--- config.mk ---
export PLATFORM = asap7
export DESIGN_NAME = shift_arbiter_flat
export DESIGN_NICKNAME = d
export VERILOG_FILES = /design/src/rtl/shift_arbiter_if.sv /design/src/rtl/shift_arbiter.sv /design/src/flat_wrapper.sv
export SDC_FILE = /design/constraint.sdc
export NUM_CORES = 1
export LEC_CHECK = 0
export BUFFER_PORTS_ARGS = -buffer_cell BUFx2_ASAP7_75t_R
export CAP_MARGIN = 10
export CORE_ASPECT_RATIO = 0.7
export CORE_MARGIN = 1.5
export CORE_UTILIZATION = 45
export CORNER = TC
export DETAILED_ROUTE_END_ITERATION = 10
export PLACE_DENSITY_LB_ADDON = 0.3
export SLEW_MARGIN = 20
export SYNTH_ARGS = -nofsm -noshare
export SYNTH_HDL_FRONTEND = slang
export SYNTH_SLANG_ARGS = --single-unit
--- constraint.sdc ---
# times in ps, capacitances in fF
create_clock -name clk -period 390 [get_ports clk]
set_input_delay 78 -clock clk [delete_from_list [all_inputs] [get_ports clk]]
set_output_delay 78 -clock clk [all_outputs]
set_load 1 [all_outputs]
--- src/rtl/shift_arbiter_if.sv ---
// Bundle of the two request ports, the result port and the grant counters
// of shift_arbiter. The slave modport is the arbiter's view; the master
// modport is the view of whoever drives requests and consumes results.
interface shift_arbiter_if #(
   parameter int CNT_W = 16
);
   logic          req0_valid;
   logic          req0_ready;
   logic [0:31]   req0_x;
   logic [0:4]    req0_shamt;
   logic          req0_arith;
   logic          req0_right;

   logic          req1_valid;
   logic          req1_ready;
   logic [0:31]   req1_x;
   logic [0:4]    req1_shamt;
   logic          req1_arith;
   logic          req1_right;

   logic          out_valid;
   logic          out_ready;
   logic [0:31]   out_z;
   logic          out_id;

   logic [0:CNT_W-1] gnt_cnt0;
   logic [0:CNT_W-1] gnt_cnt1;

   modport slave (
      input  req0_valid, req0_x, req0_shamt, req0_arith, req0_right,
      output req0_ready,
      input  req1_valid, req1_x, req1_shamt, req1_arith, req1_right,
      output req1_ready,
      output out_valid, out_z, out_id,
      input  out_ready,
      output gnt_cnt0, gnt_cnt1
   );

   modport master (
      output req0_valid, req0_x, req0_shamt, req0_arith, req0_right,
      input  req0_ready,
      output req1_valid, req1_x, req1_shamt, req1_arith, req1_right,
      input  req1_ready,
      input  out_valid, out_z, out_id,
      output out_ready,
      input  gnt_cnt0, gnt_cnt1
   );
endinterface

--- src/rtl/shift_arbiter.sv ---
// Two-port round-robin arbiter in front of a single 32-bit barrel shifter.
// The winning request is shifted combinationally and captured in one output
// register that supports backpressure; the register also records which port
// produced the result. Saturating per-port grant counters track usage.
// Bit 0 of every data vector is the most significant bit.
module shift_arbiter #(
   parameter int CNT_W = 16
) (
   input  logic            clk,
   input  logic            rst_n,
   shift_arbiter_if.slave  bus
);

   typedef enum logic {
      ST_EMPTY = 1'b0,
      ST_FULL  = 1'b1
   } state_t;

   state_t           state_q, state_d;
   logic [0:31]      out_z_q, out_z_d;
   logic             out_id_q, out_id_d;
   logic             prio_q, prio_d;
   logic [0:CNT_W-1] gnt_cnt0_q, gnt_cnt0_d;
   logic [0:CNT_W-1] gnt_cnt1_q, gnt_cnt1_d;

   logic             slot_free;
   logic             gnt0, gnt1;
   logic             ready0, ready1;
   logic             acc0, acc1;
   logic [0:31]      sel_x;
   logic [4:0]       sel_amt;
   logic             sel_arith, sel_right;
   logic [0:31]      shift_res;

   // Logarithmic barrel shifter: five stages of 1/2/4/8/16 positions.
   // Right shifts fill from the top with the sign bit only when arith is
   // set; left shifts always zero-fill and ignore arith.
   function automatic logic [0:31] barrel_shift(
      input logic [0:31] x,
      input logic [4:0]  amt,
      input logic        arith,
      input logic        right
   );
      logic [0:31] v;
      logic [0:31] ones;
      logic        fill;
      v    = x;
      ones = '1;
      fill = right & arith & x[0];
      for (int s = 0; s < 5; s++) begin
         if (amt[s]) begin
            if (right) begin
               v = (v >> (1 << s)) | (fill ? ~(ones >> (1 << s)) : '0);
            end else begin
               v = v << (1 << s);
            end
         end
      end
      return v;
   endfunction

   // Arbitration, operand selection and next-state computation for the
   // output register, priority pointer and grant counters.
   always_comb begin
      slot_free = (state_q == ST_EMPTY) | bus.out_ready;

      gnt0 = bus.req0_valid & (~bus.req1_valid | ~prio_q);
      gnt1 = bus.req1_valid & (~bus.req0_valid |  prio_q);

      ready0 = rst_n & slot_free & gnt0;
      ready1 = rst_n & slot_free & gnt1;

      acc0 = bus.req0_valid & ready0;
      acc1 = bus.req1_valid & ready1;

      if (acc1) begin
         sel_x     = bus.req1_x;
         sel_amt   = bus.req1_shamt;
         sel_arith = bus.req1_arith;
         sel_right = bus.req1_right;
      end else begin
         sel_x     = bus.req0_x;
         sel_amt   = bus.req0_shamt;
         sel_arith = bus.req0_arith;
         sel_right = bus.req0_right;
      end

      shift_res = barrel_shift(sel_x, sel_amt, sel_arith, sel_right);

      state_d    = state_q;
      out_z_d    = out_z_q;
      out_id_d   = out_id_q;
      prio_d     = prio_q;
      gnt_cnt0_d = gnt_cnt0_q;
      gnt_cnt1_d = gnt_cnt1_q;

      if (acc0 | acc1) begin
         state_d  = ST_FULL;
         out_z_d  = shift_res;
         out_id_d = acc1;
         prio_d   = ~acc1;
      end else if ((state_q == ST_FULL) && bus.out_ready) begin
         state_d  = ST_EMPTY;
      end

      if (acc0 && (gnt_cnt0_q != '1)) begin
         gnt_cnt0_d = gnt_cnt0_q + 1'b1;
      end
      if (acc1 && (gnt_cnt1_q != '1)) begin
         gnt_cnt1_d = gnt_cnt1_q + 1'b1;
      end
   end

   // Output-register state machine plus priority pointer and counters;
   // reset drops any held result without an output handshake.
   always_ff @(posedge clk or negedge rst_n) begin
      if (!rst_n) begin
         state_q    <= ST_EMPTY;
         out_z_q    <= '0;
         out_id_q   <= 1'b0;
         prio_q     <= 1'b0;
         gnt_cnt0_q <= '0;
         gnt_cnt1_q <= '0;
      end else begin
         state_q    <= state_d;
         out_z_q    <= out_z_d;
         out_id_q   <= out_id_d;
         prio_q     <= prio_d;
         gnt_cnt0_q <= gnt_cnt0_d;
         gnt_cnt1_q <= gnt_cnt1_d;
      end
   end

   assign bus.req0_ready = ready0;
   assign bus.req1_ready = ready1;
   assign bus.out_valid  = (state_q == ST_FULL);
   assign bus.out_z      = out_z_q;
   assign bus.out_id     = out_id_q;
   assign bus.gnt_cnt0   = gnt_cnt0_q;
   assign bus.gnt_cnt1   = gnt_cnt1_q;

endmodule

--- src/flat_wrapper.sv ---
// flat-port wrapper written by rule: the top's interface ports become plain ports
module shift_arbiter_flat 
#(
   parameter int CNT_W = 16
)
  (clk, rst_n, bus_req0_valid, bus_req0_x, bus_req0_shamt, bus_req0_arith, bus_req0_right, bus_req0_ready, bus_req1_valid, bus_req1_x, bus_req1_shamt, bus_req1_arith, bus_req1_right, bus_req1_ready, bus_out_valid, bus_out_z, bus_out_id, bus_out_ready, bus_gnt_cnt0, bus_gnt_cnt1);
  shift_arbiter_if #(.CNT_W(CNT_W)) bus_i ();
  input  logic clk;
  input  logic rst_n;
  input wire logic [$bits(bus_i.req0_valid)-1:0] bus_req0_valid;
  input wire logic [$bits(bus_i.req0_x)-1:0] bus_req0_x;
  input wire logic [$bits(bus_i.req0_shamt)-1:0] bus_req0_shamt;
  input wire logic [$bits(bus_i.req0_arith)-1:0] bus_req0_arith;
  input wire logic [$bits(bus_i.req0_right)-1:0] bus_req0_right;
  output wire logic [$bits(bus_i.req0_ready)-1:0] bus_req0_ready;
  input wire logic [$bits(bus_i.req1_valid)-1:0] bus_req1_valid;
  input wire logic [$bits(bus_i.req1_x)-1:0] bus_req1_x;
  input wire logic [$bits(bus_i.req1_shamt)-1:0] bus_req1_shamt;
  input wire logic [$bits(bus_i.req1_arith)-1:0] bus_req1_arith;
  input wire logic [$bits(bus_i.req1_right)-1:0] bus_req1_right;
  output wire logic [$bits(bus_i.req1_ready)-1:0] bus_req1_ready;
  output wire logic [$bits(bus_i.out_valid)-1:0] bus_out_valid;
  output wire logic [$bits(bus_i.out_z)-1:0] bus_out_z;
  output wire logic [$bits(bus_i.out_id)-1:0] bus_out_id;
  input wire logic [$bits(bus_i.out_ready)-1:0] bus_out_ready;
  output wire logic [$bits(bus_i.gnt_cnt0)-1:0] bus_gnt_cnt0;
  output wire logic [$bits(bus_i.gnt_cnt1)-1:0] bus_gnt_cnt1;
  assign bus_i.req0_valid = bus_req0_valid;
  assign bus_i.req0_x = bus_req0_x;
  assign bus_i.req0_shamt = bus_req0_shamt;
  assign bus_i.req0_arith = bus_req0_arith;
  assign bus_i.req0_right = bus_req0_right;
  assign bus_req0_ready = bus_i.req0_ready;
  assign bus_i.req1_valid = bus_req1_valid;
  assign bus_i.req1_x = bus_req1_x;
  assign bus_i.req1_shamt = bus_req1_shamt;
  assign bus_i.req1_arith = bus_req1_arith;
  assign bus_i.req1_right = bus_req1_right;
  assign bus_req1_ready = bus_i.req1_ready;
  assign bus_out_valid = bus_i.out_valid;
  assign bus_out_z = bus_i.out_z;
  assign bus_out_id = bus_i.out_id;
  assign bus_i.out_ready = bus_out_ready;
  assign bus_gnt_cnt0 = bus_i.gnt_cnt0;
  assign bus_gnt_cnt1 = bus_i.gnt_cnt1;
  shift_arbiter #(.CNT_W(CNT_W)) u_core (.clk(clk), .rst_n(rst_n), .bus(bus_i));
endmodule
==> flow_metrics.py, run 1 <==
metrics = {
    "run_status": {
        "status": "complete, but fails checks",
        "violations": "negative setup slack",
    },
    "clocking": {
        "cts_hold_buf": 0,
        "cts_made_buffers": 9,
        "cts_root_buffer": "BUFx8",
        "htreeDepth": 3,
        "clock_latency_ps": 58,
        "clkSinkCount": 67,
        "clockBufferDepth": 2,
        "cts_tree": "done",
        "path_clk_slew_ps": 17,
    },
    "critical_path": {
        "path_max_fanout": 7,
        "crit_arrival_ps": 504,
        "critical-path-max-stage-delay_ps": 66,
        "ff2ff_path_depth": 12,
        "critPathSlowestCell": "DFFASRHQNx1",
        "crit_chain": "OAI21x1 > BUFx6f > OR4x1 > BUFx6f > OA211x2 > BUFx3 > AOI22x1 > AND4x2 > OA21x2 > OA31x2 > OA22x2 > OA222x2",
        "setup.worst_path.class": "reg2reg",
        "worst_setup_path_start_kind": "flip-flop",
        "crit_top_cell": "BUFx6f",
        "required_ps": 429,
        "crit_path_end_kind": "flip-flop",
    },
    "placed_design": {
        "pre_cts_ws_ps": -97.9,
        "place_inst": 1607,
        "detailed_place_hpwl_um": 4120,
        "io_buffers": 150,
        "gp_congestion": 0.689,
    },
    "timing": {
        "worst_slew_pin_slew_ps": 102,
        "final-setup-viol-count": 48,
        "layout_setup_ws_ps": -75.0,
        "clock_skew_ps": 3.69,
        "clock.fmax_mhz": 2150,
        "fin_crit_ps": 465,
        "finalHoldViolations": 0,
        "slew_viol_final": 0,
        "rsz0062_at_grt": "true",
        "slew_headroom_pct": 68.1,
        "fin_crit_sh_pct": 119,
    },
    "routing": {
        "drt-m2-wl_um": 1660,
        "drt_iter0_markers": 551,
        "drt_wl_total_um": 5300,
        "wl_m3_um": 2330,
        "dr.pass1.iters": 5,
        "antenna_left": 0,
        "drc": 0,
        "route.m4.wl_um": 1140,
        "avgRoutedWirePerCell_um": 3.16,
        "routed-via-count": 15100,
        "vias_per_cell": 9.02,
    },
    "yosys": {
        "yosys.area.top_type": "DFFASRHQNx1",
        "synth_xor_area_share_pct": 2.46,
        "netlist.area_leader.share_pct": 17.7,
        "synth-seq-cells": 67,
        "synth_comb_area_leader": "compound AO/OA/AOI/OAI gates",
        "yosys-top-cells-area": "DFFASRHQNx1 18%, AO221x1 6.2%, AO31x2 5.9%, OA31x2 5.3%, BUFx2 5.0%",
        "ys.flop_type": "DFFASRHQNx1",
        "synth_cell_type_count": 43,
        "synth-seq-area-share_pct": 17.7,
        "async_reset_ff_share_pct": 100,
        "synth_fa_ha_area_share_pct": 0,
        "yosys_warnings": 1,
        "synth-compound-area-share_pct": 46.8,
        "synth.most_common_cell": "BUFx2",
        "syn_avg_cell_area_um2": 0.126,
        "netlist_area_um2": 144,
        "syn_inst": 1140,
        "synth-simple-area-share_pct": 24.1,
        "netlist_top_cells_count": "98 x BUFx2, 86 x INVx1, 73 x AND2x2",
    },
    "die": {
        "dieArea_um2": 437,
        "die_y_um": 17.9,
        "initial_core_util_pct": 46.1,
        "rows": 54,
        "dieWidth_um": 24.3,
        "io_pins": 151,
        "core_um2": 311,
    },
    "pwr": {
        "irDropWorstVdd_mv": 3.81,
        "power_w": 0.00146,
        "p_per_area_nw_per_um2": 7790,
        "p_leak_nw": 159,
    },
    "final_layout": {
        "syn2layout_area_growth_pct": 30.8,
        "fin_nets": 1647,
        "diodes": 0,
        "fin_cells": 1677,
        "drive_above_1_share_pct": 55.4,
    },
    "global_route": {
        "overflow": 0,
        "grt_util_m2_pct": 33.1,
        "grt_pass1_wl_um": 7690,
        "grt_pass1_vias": 13200,
        "grt_util_m4_pct": 7.92,
        "grtUsagem3_pct": 25.6,
        "grt_max_degree": 66,
        "top_usage_layer": "M2",
        "grtUsageTotal_pct": 14.0,
    },
    "flow_run": {
        "drv_cap": 0,
    },
    "hold_path": {
        "min_path_type": "in2async",
    },
}
-- cell usage in the layout (no fill, tap or decap), types with 17 or more instances in the layout --
cell         instances
DFFASRHQNx1         67
OR3x1               50
XNOR2x2             22
AO31x2              36
OA211x2             47
AOI22x1             17
AOI21x1             26
OA31x2              36
AND2x2              70
OR4x1               36
BUFx3              233
AO32x1              27
OR2x2               52
INVx1               85
OR5x1               18
AND4x1              38
AO221x1             60
NAND2x1             30
AO21x1              61
AND3x1              22
TIEHIx1             67
BUFx6f              60
OA21x2              59
OAI21x1             28
BUFx2              152
-- path summary, 6_finish.rpt --
kind	startpoint	to	slack, ps
min in group clk	bus_out_ready	u_core.bus.out_valid	49
min reg2reg	u_core.bus.out_z[7]	u_core.bus.out_z[7]	57
min	rst_n	u_core.bus.out_valid	31
max	u_core.bus.out_valid	u_core.bus.out_z[11]	-75
max in group asynchronous	rst_n	u_core.bus.out_z[14]	246
max reg2reg	u_core.bus.out_valid	u_core.bus.out_z[11]	-75
-- registers in the layout, summed over array words and instances, names as in the netlist --
register              cells
u_core.bus.out_valid      1
u_core.bus.out_id         1
u_core.bus.gnt_cnt1      16
u_core.bus.out_z         32
u_core.bus.gnt_cnt0      16
u_core.prio_q             1
-- through the flow --
| step | area (µm²) | hold slack (ps) | utilization, % | TNS (ps) |
|---|---|---|---|---|
| final | 188 | 31.2 | 60.4 | -2535 |
| after floorplan | 148 | 55.1 | - | -710 |
| after CTS | 186 | 30.3 | 59.7 | -2322 |
| after global routing | 188 | 31.3 | 60.4 | -2831 |
| after detailed placement | 177 | 57.7 | 56.9 | -3515 |
| after global placement | 177 | 57.1 | 56.9 | -3342 |
-- cell families (layout without fill, tap and decap cells) --
group | Yosys count | count (layout)
AO/OA/AOI/OAI | 479 | 481
AND/OR/NAND/NOR | 366 | 366
buffers and inverters | 205 | 566
flip-flops | 67 | 67
XOR/XNOR | 22 | 22
other | 1 | 67
-- timing repair --
action / in CTS / in global routing
gates resized for setup: 51 / 19
setup buffers: 34 / 10
pin swaps: 45 / 29
hold endpoints to repair: 0 / 0
endpoints found under the setup margin: 47 / 49
gates cloned: 9 / 1
-- layout make-up --
class | count | area (µm²)
Inverter | 89 | 4.01
Sequential cell | 67 | 25.4
Tap cell | 108 | 3.15
Multi-Input combinational cell | 869 | 106
Tie cell | 67 | 2.93
Clock inverter | 7 | 1.14
Timing Repair Buffer | 461 | 43.1
Clock buffer | 9 | 1.57
Fill cell | 1651 | 123
-- worst max-delay path, delay by kind of cell, from the launching register on --
family / cells / cell delay (ps)
compound gates: 7 / 206
simple gates: 2 / 89
buf+inv: 3 / 79
flops: 1 / 66
-- per-layer routing --
| metal | vias to the layer above | part of all wire [%] |
|---|---|---|
| M1 | 5223 | - |
| M2 | 7934 | 31 |
| M3 | 1746 | 44 |
| M4 | 209 | 21 |
| M5 | 13 | 2.9 |
| M6 | 0 | 0.25 |
| M7 | - | 0 |
-- power by group --
group | internal [W] | total [W] | switching [W]
sequential | 0.000261 | 0.000296 | 0.0000356
clock | 0.0000897 | 0.000185 | 0.0000948
combinational | 0.000500 | 0.000981 | 0.000481
total | 0.000851 | 0.00146 | 0.000611
No activity file was read; power rests on OpenSTA's default activity.
==> run 2: changes to the inputs <==
--- a/config.mk
+++ b/config.mk
@@ -12,8 +12,10 @@
 export CORE_UTILIZATION = 45
 export CORNER = TC
 export DETAILED_ROUTE_END_ITERATION = 10
-export PLACE_DENSITY_LB_ADDON = 0.3
+export MAX_ROUTING_LAYER = M5
+export PLACE_DENSITY_LB_ADDON = 0.1
 export SLEW_MARGIN = 20
 export SYNTH_ARGS = -nofsm -noshare
 export SYNTH_HDL_FRONTEND = slang
 export SYNTH_SLANG_ARGS = --single-unit
+export TNS_END_PERCENT = 1
==> run 2 against run 1 <==
  * The run still ends with negative setup slack unresolved
  * Utilization is 0.26 points lower
  * Clock power increased by 5%
  * Global-route usage is 4.1 points higher
  * Critical endpoint is now u_core.bus.out_z[24]
  * Hold slack better by 16 ps
  * Highest routed layer is now M5
  * Power increased by 0.33%
  * Critical path type unchanged
==> flow_metrics.py, run 2 (synthesis gave the netlist of run 1 again) <==
metrics = {
    "critical_path": {
        "crit_arrival_ps": 512,
        "setup.worst_path.class": "reg2reg",
        "crit_path_end_kind": "flip-flop",
        "reg2reg_slack_ps": -72,
        "path_max_fanout": 6,
        "ff2ff_path_depth": 10,
        "worstReg2RegStart": "u_core.prio_q",
        "crit_end": "u_core.bus.out_z[24]",
        "required_ps": 439,
        "critical_path.startpoint": "u_core.prio_q",
        "regToRegEndpoint": "u_core.bus.out_z[24]",
        "worst_setup_path_start_kind": "flip-flop",
    },
    "routing": {
        "drt-m2-wl_um": 1960,
        "dr.pass1.iters": 4,
        "antenna_left": 0,
        "route.m4.wl_um": 919,
        "drt_iter0_markers": 526,
        "wl_m3_um": 2270,
        "drt_wl_total_um": 5310,
        "avgRoutedWirePerCell_um": 3.17,
        "vias_per_cell": 8.96,
        "drc": 0,
        "routed-via-count": 15000,
    },
    "die": {
        "initial_core_util_pct": 46.1,
        "die_y_um": 17.9,
        "rows": 54,
        "io_pins": 151,
        "dieArea_um2": 437,
        "core_um2": 311,
        "dieWidth_um": 24.3,
    },
    "timing": {
        "slew_viol_final": 0,
        "rsz0062_at_grt": "true",
        "worst_slew_pin_slew_ps": 191,
        "clock_skew_ps": 4.88,
        "layout_setup_ws_ps": -72.3,
        "fin_crit_ps": 462,
        "slew_headroom_pct": 40.5,
        "finalHoldViolations": 0,
        "clock.fmax_mhz": 2160,
        "final-setup-viol-count": 41,
        "fin_crit_sh_pct": 119,
    },
    "global_route": {
        "grtUsageTotal_pct": 18.2,
        "grtUsagem3_pct": 24.8,
        "grt_util_m2_pct": 34.5,
        "grt_util_m4_pct": 6.76,
        "top_usage_layer": "M2",
        "grt_max_degree": 55,
        "grt_pass1_vias": 13000,
        "grt_pass1_wl_um": 7620,
        "overflow": 0,
    },
    "clocking": {
        "path_clk_slew_ps": 17,
        "cts_made_buffers": 9,
        "cts_tree": "done",
        "clkSinkCount": 67,
        "clock_latency_ps": 57,
        "clockBufferDepth": 2,
        "htreeDepth": 3,
        "cts_root_buffer": "BUFx8",
    },
    "pwr": {
        "power_w": 0.00147,
        "p_leak_nw": 159,
        "irDropWorstVdd_mv": 4.90,
        "p_per_area_nw_per_um2": 7850,
    },
    "placed_design": {
        "pre_cts_ws_ps": -108,
        "gp_congestion": 0.746,
        "detailed_place_hpwl_um": 4300,
        "place_inst": 1637,
        "io_buffers": 150,
    },
    "flow_run": {
        "drv_cap": 0,
    },
    "final_layout": {
        "syn2layout_area_growth_pct": 30.2,
        "diodes": 0,
        "layout_commonest_cell": "BUFx3",
        "fin_nets": 1644,
        "largest_reg_flops": 32,
        "drive_above_1_share_pct": 55.1,
        "fin_cells": 1674,
        "final_cell_mix": "233 x BUFx3, 150 x BUFx2, 86 x INVx1, 70 x BUFx6f, 69 x AND2x2",
    },
    "run_status": {
        "status": "complete, but fails checks",
        "violations": "negative setup slack",
    },
    "hold_path": {
        "min_path_type": "in2reg",
    },
}
[run 2: layout make-up]
cell class	instances	area (µm²)
fillers	1746	124
multi-input cells	868	106
repair buffers	459	42.8
flip-flops and latches	67	25.4
inverters	89	3.99
well taps	108	3.15
tie cells	67	2.93
clock buffers	11	1.92
clock inverters	5	0.744
[run 2: what timing repair did]
item,CTS,global route
setup buffers,9,8
pin swaps,25,24
hold buffers,0,0
gates resized for setup,23,27
setup endpoints to repair,41,46
cloned,2,2
[run 2: routing by layer]
| layer | part of all wire [%] | up-vias |
|---|---|---|
| M7 | 0 | - |
| M6 | 0 | 0 |
| M5 | 3.0 | 0 |
| M4 | 17 | 185 |
| M3 | 43 | 1473 |
| M2 | 37 | 8130 |
| M1 | - | 5214 |
[run 2: worst min-delay path by stage]
stage	startpoint	endpoint	slack [ps]	cells after the start
after floorplan	u_core.bus.out_z[6]	u_core.bus.out_z[6]	55	1
after global placement	u_core.bus.out_z[7]	u_core.bus.out_z[7]	57	1
after detailed placement	u_core.bus.out_id	u_core.bus.out_id	57	1
after CTS	bus_out_ready	u_core.bus.out_valid	47	3
after global routing	bus_out_ready	u_core.bus.out_valid	45	3
final	bus_out_ready	u_core.bus.out_valid	47	3
[run 2: stage by stage]
step / setup TNS (ps) / hold WS (ps) / util, % / area (µm²)
final: -2248 / 47.3 / 60.1 / 187
after detailed placement: -3488 / 57.5 / 58.1 / 181
after CTS: -2031 / 46.8 / 59.4 / 185
after floorplan: -894 / 55.1 / - / 147
after global routing: -2508 / 44.6 / 60.1 / 187
after global placement: -3392 / 57.3 / 58.1 / 181
[run 2: worst max-delay path, cell delays in order (launching register included)]
cell and delay, ps:
DFFASRHQNx1 79, AND2x4 36, OR4x2 64, BUFx6f 30, AO221x1 32, AO31x2 25, AO32x1 41, OA211x2 38
OR3x1 33, OA211x2 38, AO221x1 31
[run 2: where the power goes]
group	total [W]	switching [W]	leakage, nW	internal [W]
sequential	0.000297	0.0000363	11.4	0.000261
combinational	0.000975	0.000477	144	0.000498
clock	0.000195	0.0000907	3.31	0.000104
==> run 3: changes to the inputs <==
--- a/config.mk
+++ b/config.mk
@@ -14,6 +14,7 @@
 export DETAILED_ROUTE_END_ITERATION = 10
 export MAX_ROUTING_LAYER = M5
 export PLACE_DENSITY_LB_ADDON = 0.1
+export SKIP_CTS_REPAIR_TIMING = 1
 export SLEW_MARGIN = 20
 export SYNTH_ARGS = -nofsm -noshare
 export SYNTH_HDL_FRONTEND = slang
==> constraint.sdc (replaced) <==
# times in ps, capacitances in fF
create_clock -name clk -period 575 [get_ports clk]
set_input_delay 115 -clock clk [delete_from_list [all_inputs] [get_ports clk]]
set_output_delay 115 -clock clk [all_outputs]
set_load 1 [all_outputs]
==> run 3 against run 2 <==
  * The run now ends clean
  * Power fell by 39%
  * Hold slack improved by 8.9 ps
  * Global-route usage fell by 0.90 points
  * Count of clock-buffer cells in the layout did not move
  * First-iteration DRC count fell by 9.5%
  * Utilization fell by 8.2 points
  * Flip-flop and latch count did not move
  * Die area did not move
  * Critical path depth did not move
  * Critical path type unchanged
  * Critical endpoint is now u_core.bus.out_z[28]
  * Largest power group unchanged
==> flow_metrics.py, run 3 (synthesis gave the netlist of run 1 again) <==
metrics = {
    "run_status": {
        "status": "finished, final reports clean",
    },
    "flow_run": {
        "drv_cap": 0,
    },
    "routing": {
        "dr.pass1.iters": 4,
        "routed-via-count": 13800,
        "drt_iter0_markers": 476,
        "antenna_left": 0,
        "avgRoutedWirePerCell_um": 3.48,
        "vias_per_cell": 9.69,
        "drc": 0,
        "drt_wl_total_um": 4980,
    },
    "timing": {
        "clock_skew_ps": 4.08,
        "slew_viol_final": 0,
        "fin_crit_sh_pct": 89.2,
        "finalHoldViolations": 0,
        "final-setup-viol-count": 0,
        "finalSetupTns_ps": 0,
        "worst_slew_pin_slew_ps": 224,
        "rsz0062_at_grt": "false",
        "clock.fmax_mhz": 1950,
        "fin_crit_ps": 513,
        "layout_setup_ws_ps": 61.9,
        "slew_headroom_pct": 29.9,
    },
    "final_layout": {
        "fin_area_um2": 161,
        "fin_nets": 1399,
        "fill_cells": 1712,
        "syn2layout_area_growth_pct": 12.4,
        "sequential_cell_area_um2": 25.4,
        "final_cell_mix": "150 x BUFx2, 86 x INVx1, 73 x AND2x2, 67 x DFFASRHQNx1, 67 x TIEHIx1",
        "multiInputGateArea_um2": 105,
        "layout_commonest_cell": "BUFx2",
        "drive_above_1_share_pct": 45.0,
        "largest_reg_flops": 32,
        "diodes": 0,
    },
    "placed_design": {
        "detailed_place_hpwl_um": 3900,
        "io_buffers": 150,
        "place_area_um2": 159,
        "pre_cts_ws_ps": 26.6,
        "gp_congestion": 0.773,
    },
    "global_route": {
        "grt_max_degree": 68,
        "overflow": 0,
        "grt_pass1_wl_um": 7240,
        "grt_pass1_vias": 11900,
        "grtUsageTotal_pct": 17.3,
    },
    "pwr": {
        "p_leak_nw": 119,
        "power_w": 0.000893,
        "p_per_area_nw_per_um2": 5540,
        "irDropWorstVdd_mv": 2.53,
    },
    "die": {
        "dieArea_um2": 437,
        "die_y_um": 17.9,
        "core_um2": 311,
        "rows": 54,
        "io_pins": 151,
        "initial_core_util_pct": 46.1,
        "dieWidth_um": 24.3,
    },
    "critical_path": {
        "worst_setup_path_start_kind": "flip-flop",
        "setup.worst_path.class": "reg2reg",
        "crit_path_end_kind": "flip-flop",
        "crit_arrival_ps": 551,
        "required_ps": 613,
        "path_max_fanout": 20,
    },
    "hold_path": {
        "min_path_type": "reg2reg",
    },
    "clocking": {
        "clock_latency_ps": 56,
        "cts_root_buffer": "BUFx8",
        "clockBufferDepth": 2,
        "htreeDepth": 3,
        "cts_made_buffers": 9,
        "clkSinkCount": 67,
        "path_clk_slew_ps": 17,
        "cts_tree": "done",
    },
}
==> run 3: changes by cell type in the layout (fill, tap and decap cells not counted), moves of 3 or more <==
| cell | delta |
|---|---|
| AO22x2 | -3 |
| BUFx6f | -53 |
| BUFx3 | -188 |
| AND4x2 | -7 |
| BUFx10 | +4 |
| BUFx12f | -4 |
| AND2x2 | +4 |
| AND2x4 | -4 |
| AND4x1 | +7 |
| AO21x2 | -4 |
| AO21x1 | +4 |
| AO22x1 | +3 |
==> run 3: where the power goes <==
group,leakage [nW],switching (W),total (W),internal [W]
Sequential,11.4,0.0000260,0.000203,0.000177
Combinational,104,0.000299,0.000558,0.000259
Clock,3.35,0.0000603,0.000132,0.0000717
Total,119,0.000385,0.000893,0.000508
==> run 3: critical path, stage by stage (launching register included) <==
cell         delay, ps
DFFASRHQNx1         77
AND2x4              45
OR4x2               74
NAND2x1             29
BUFx3               48
AO31x2              48
AO32x1              42
AND2x2              31
AO31x2              27
OA211x2             26
OA33x2              26
==> run 3: area by class of cell <==
type                       instances  share of cell area, %
tap                              108                   1.95
sequential                        67                   15.7
clock inverter                     5                  0.452
clock buffer                      11                   1.21
tie                               67                   1.82
timing repair buffer             215                   11.1
inverter                          89                   2.44
multi-input combinational        867                   65.2
==> run 3: routing by layer <==
layer	vias to the layer above	wire, µm	GRT usage [%]	part of all wire [%]
M2	7561	1800	32.3	36
M4	176	858	6.69	17
M6	0	0	-	0
M1	4721	-	-	-
M5	0	160	2.84	3.2
M3	1390	2160	23.6	43
M7	-	0	-	0
==> run 3: metrics by stage <==
step	std cells	hold slack (ps)	utilization [%]
floorplan	1206	55.1	-
global placement	1413	56.9	51.0
detailed placement	1413	56.8	51.0
CTS	1429	56.3	51.9
global route	1429	59.1	51.9
finish	1429	56.1	51.9
==> run 3: worst paths after layout <==
path / slack, ps / start / end / cells past startpoint
min in group asynchronous: 114 / rst_n / u_core.bus.out_z[15] / 2
min: 56 / u_core.bus.out_z[7] / u_core.bus.out_z[7] / 1
max: 62 / u_core.prio_q / u_core.bus.out_z[28] / 10
max reg2reg: 62 / u_core.prio_q / u_core.bus.out_z[28] / 10
min reg2reg: 56 / u_core.bus.out_z[7] / u_core.bus.out_z[7] / 1
max in group asynchronous: 403 / rst_n / u_core.bus.out_z[26] / 2
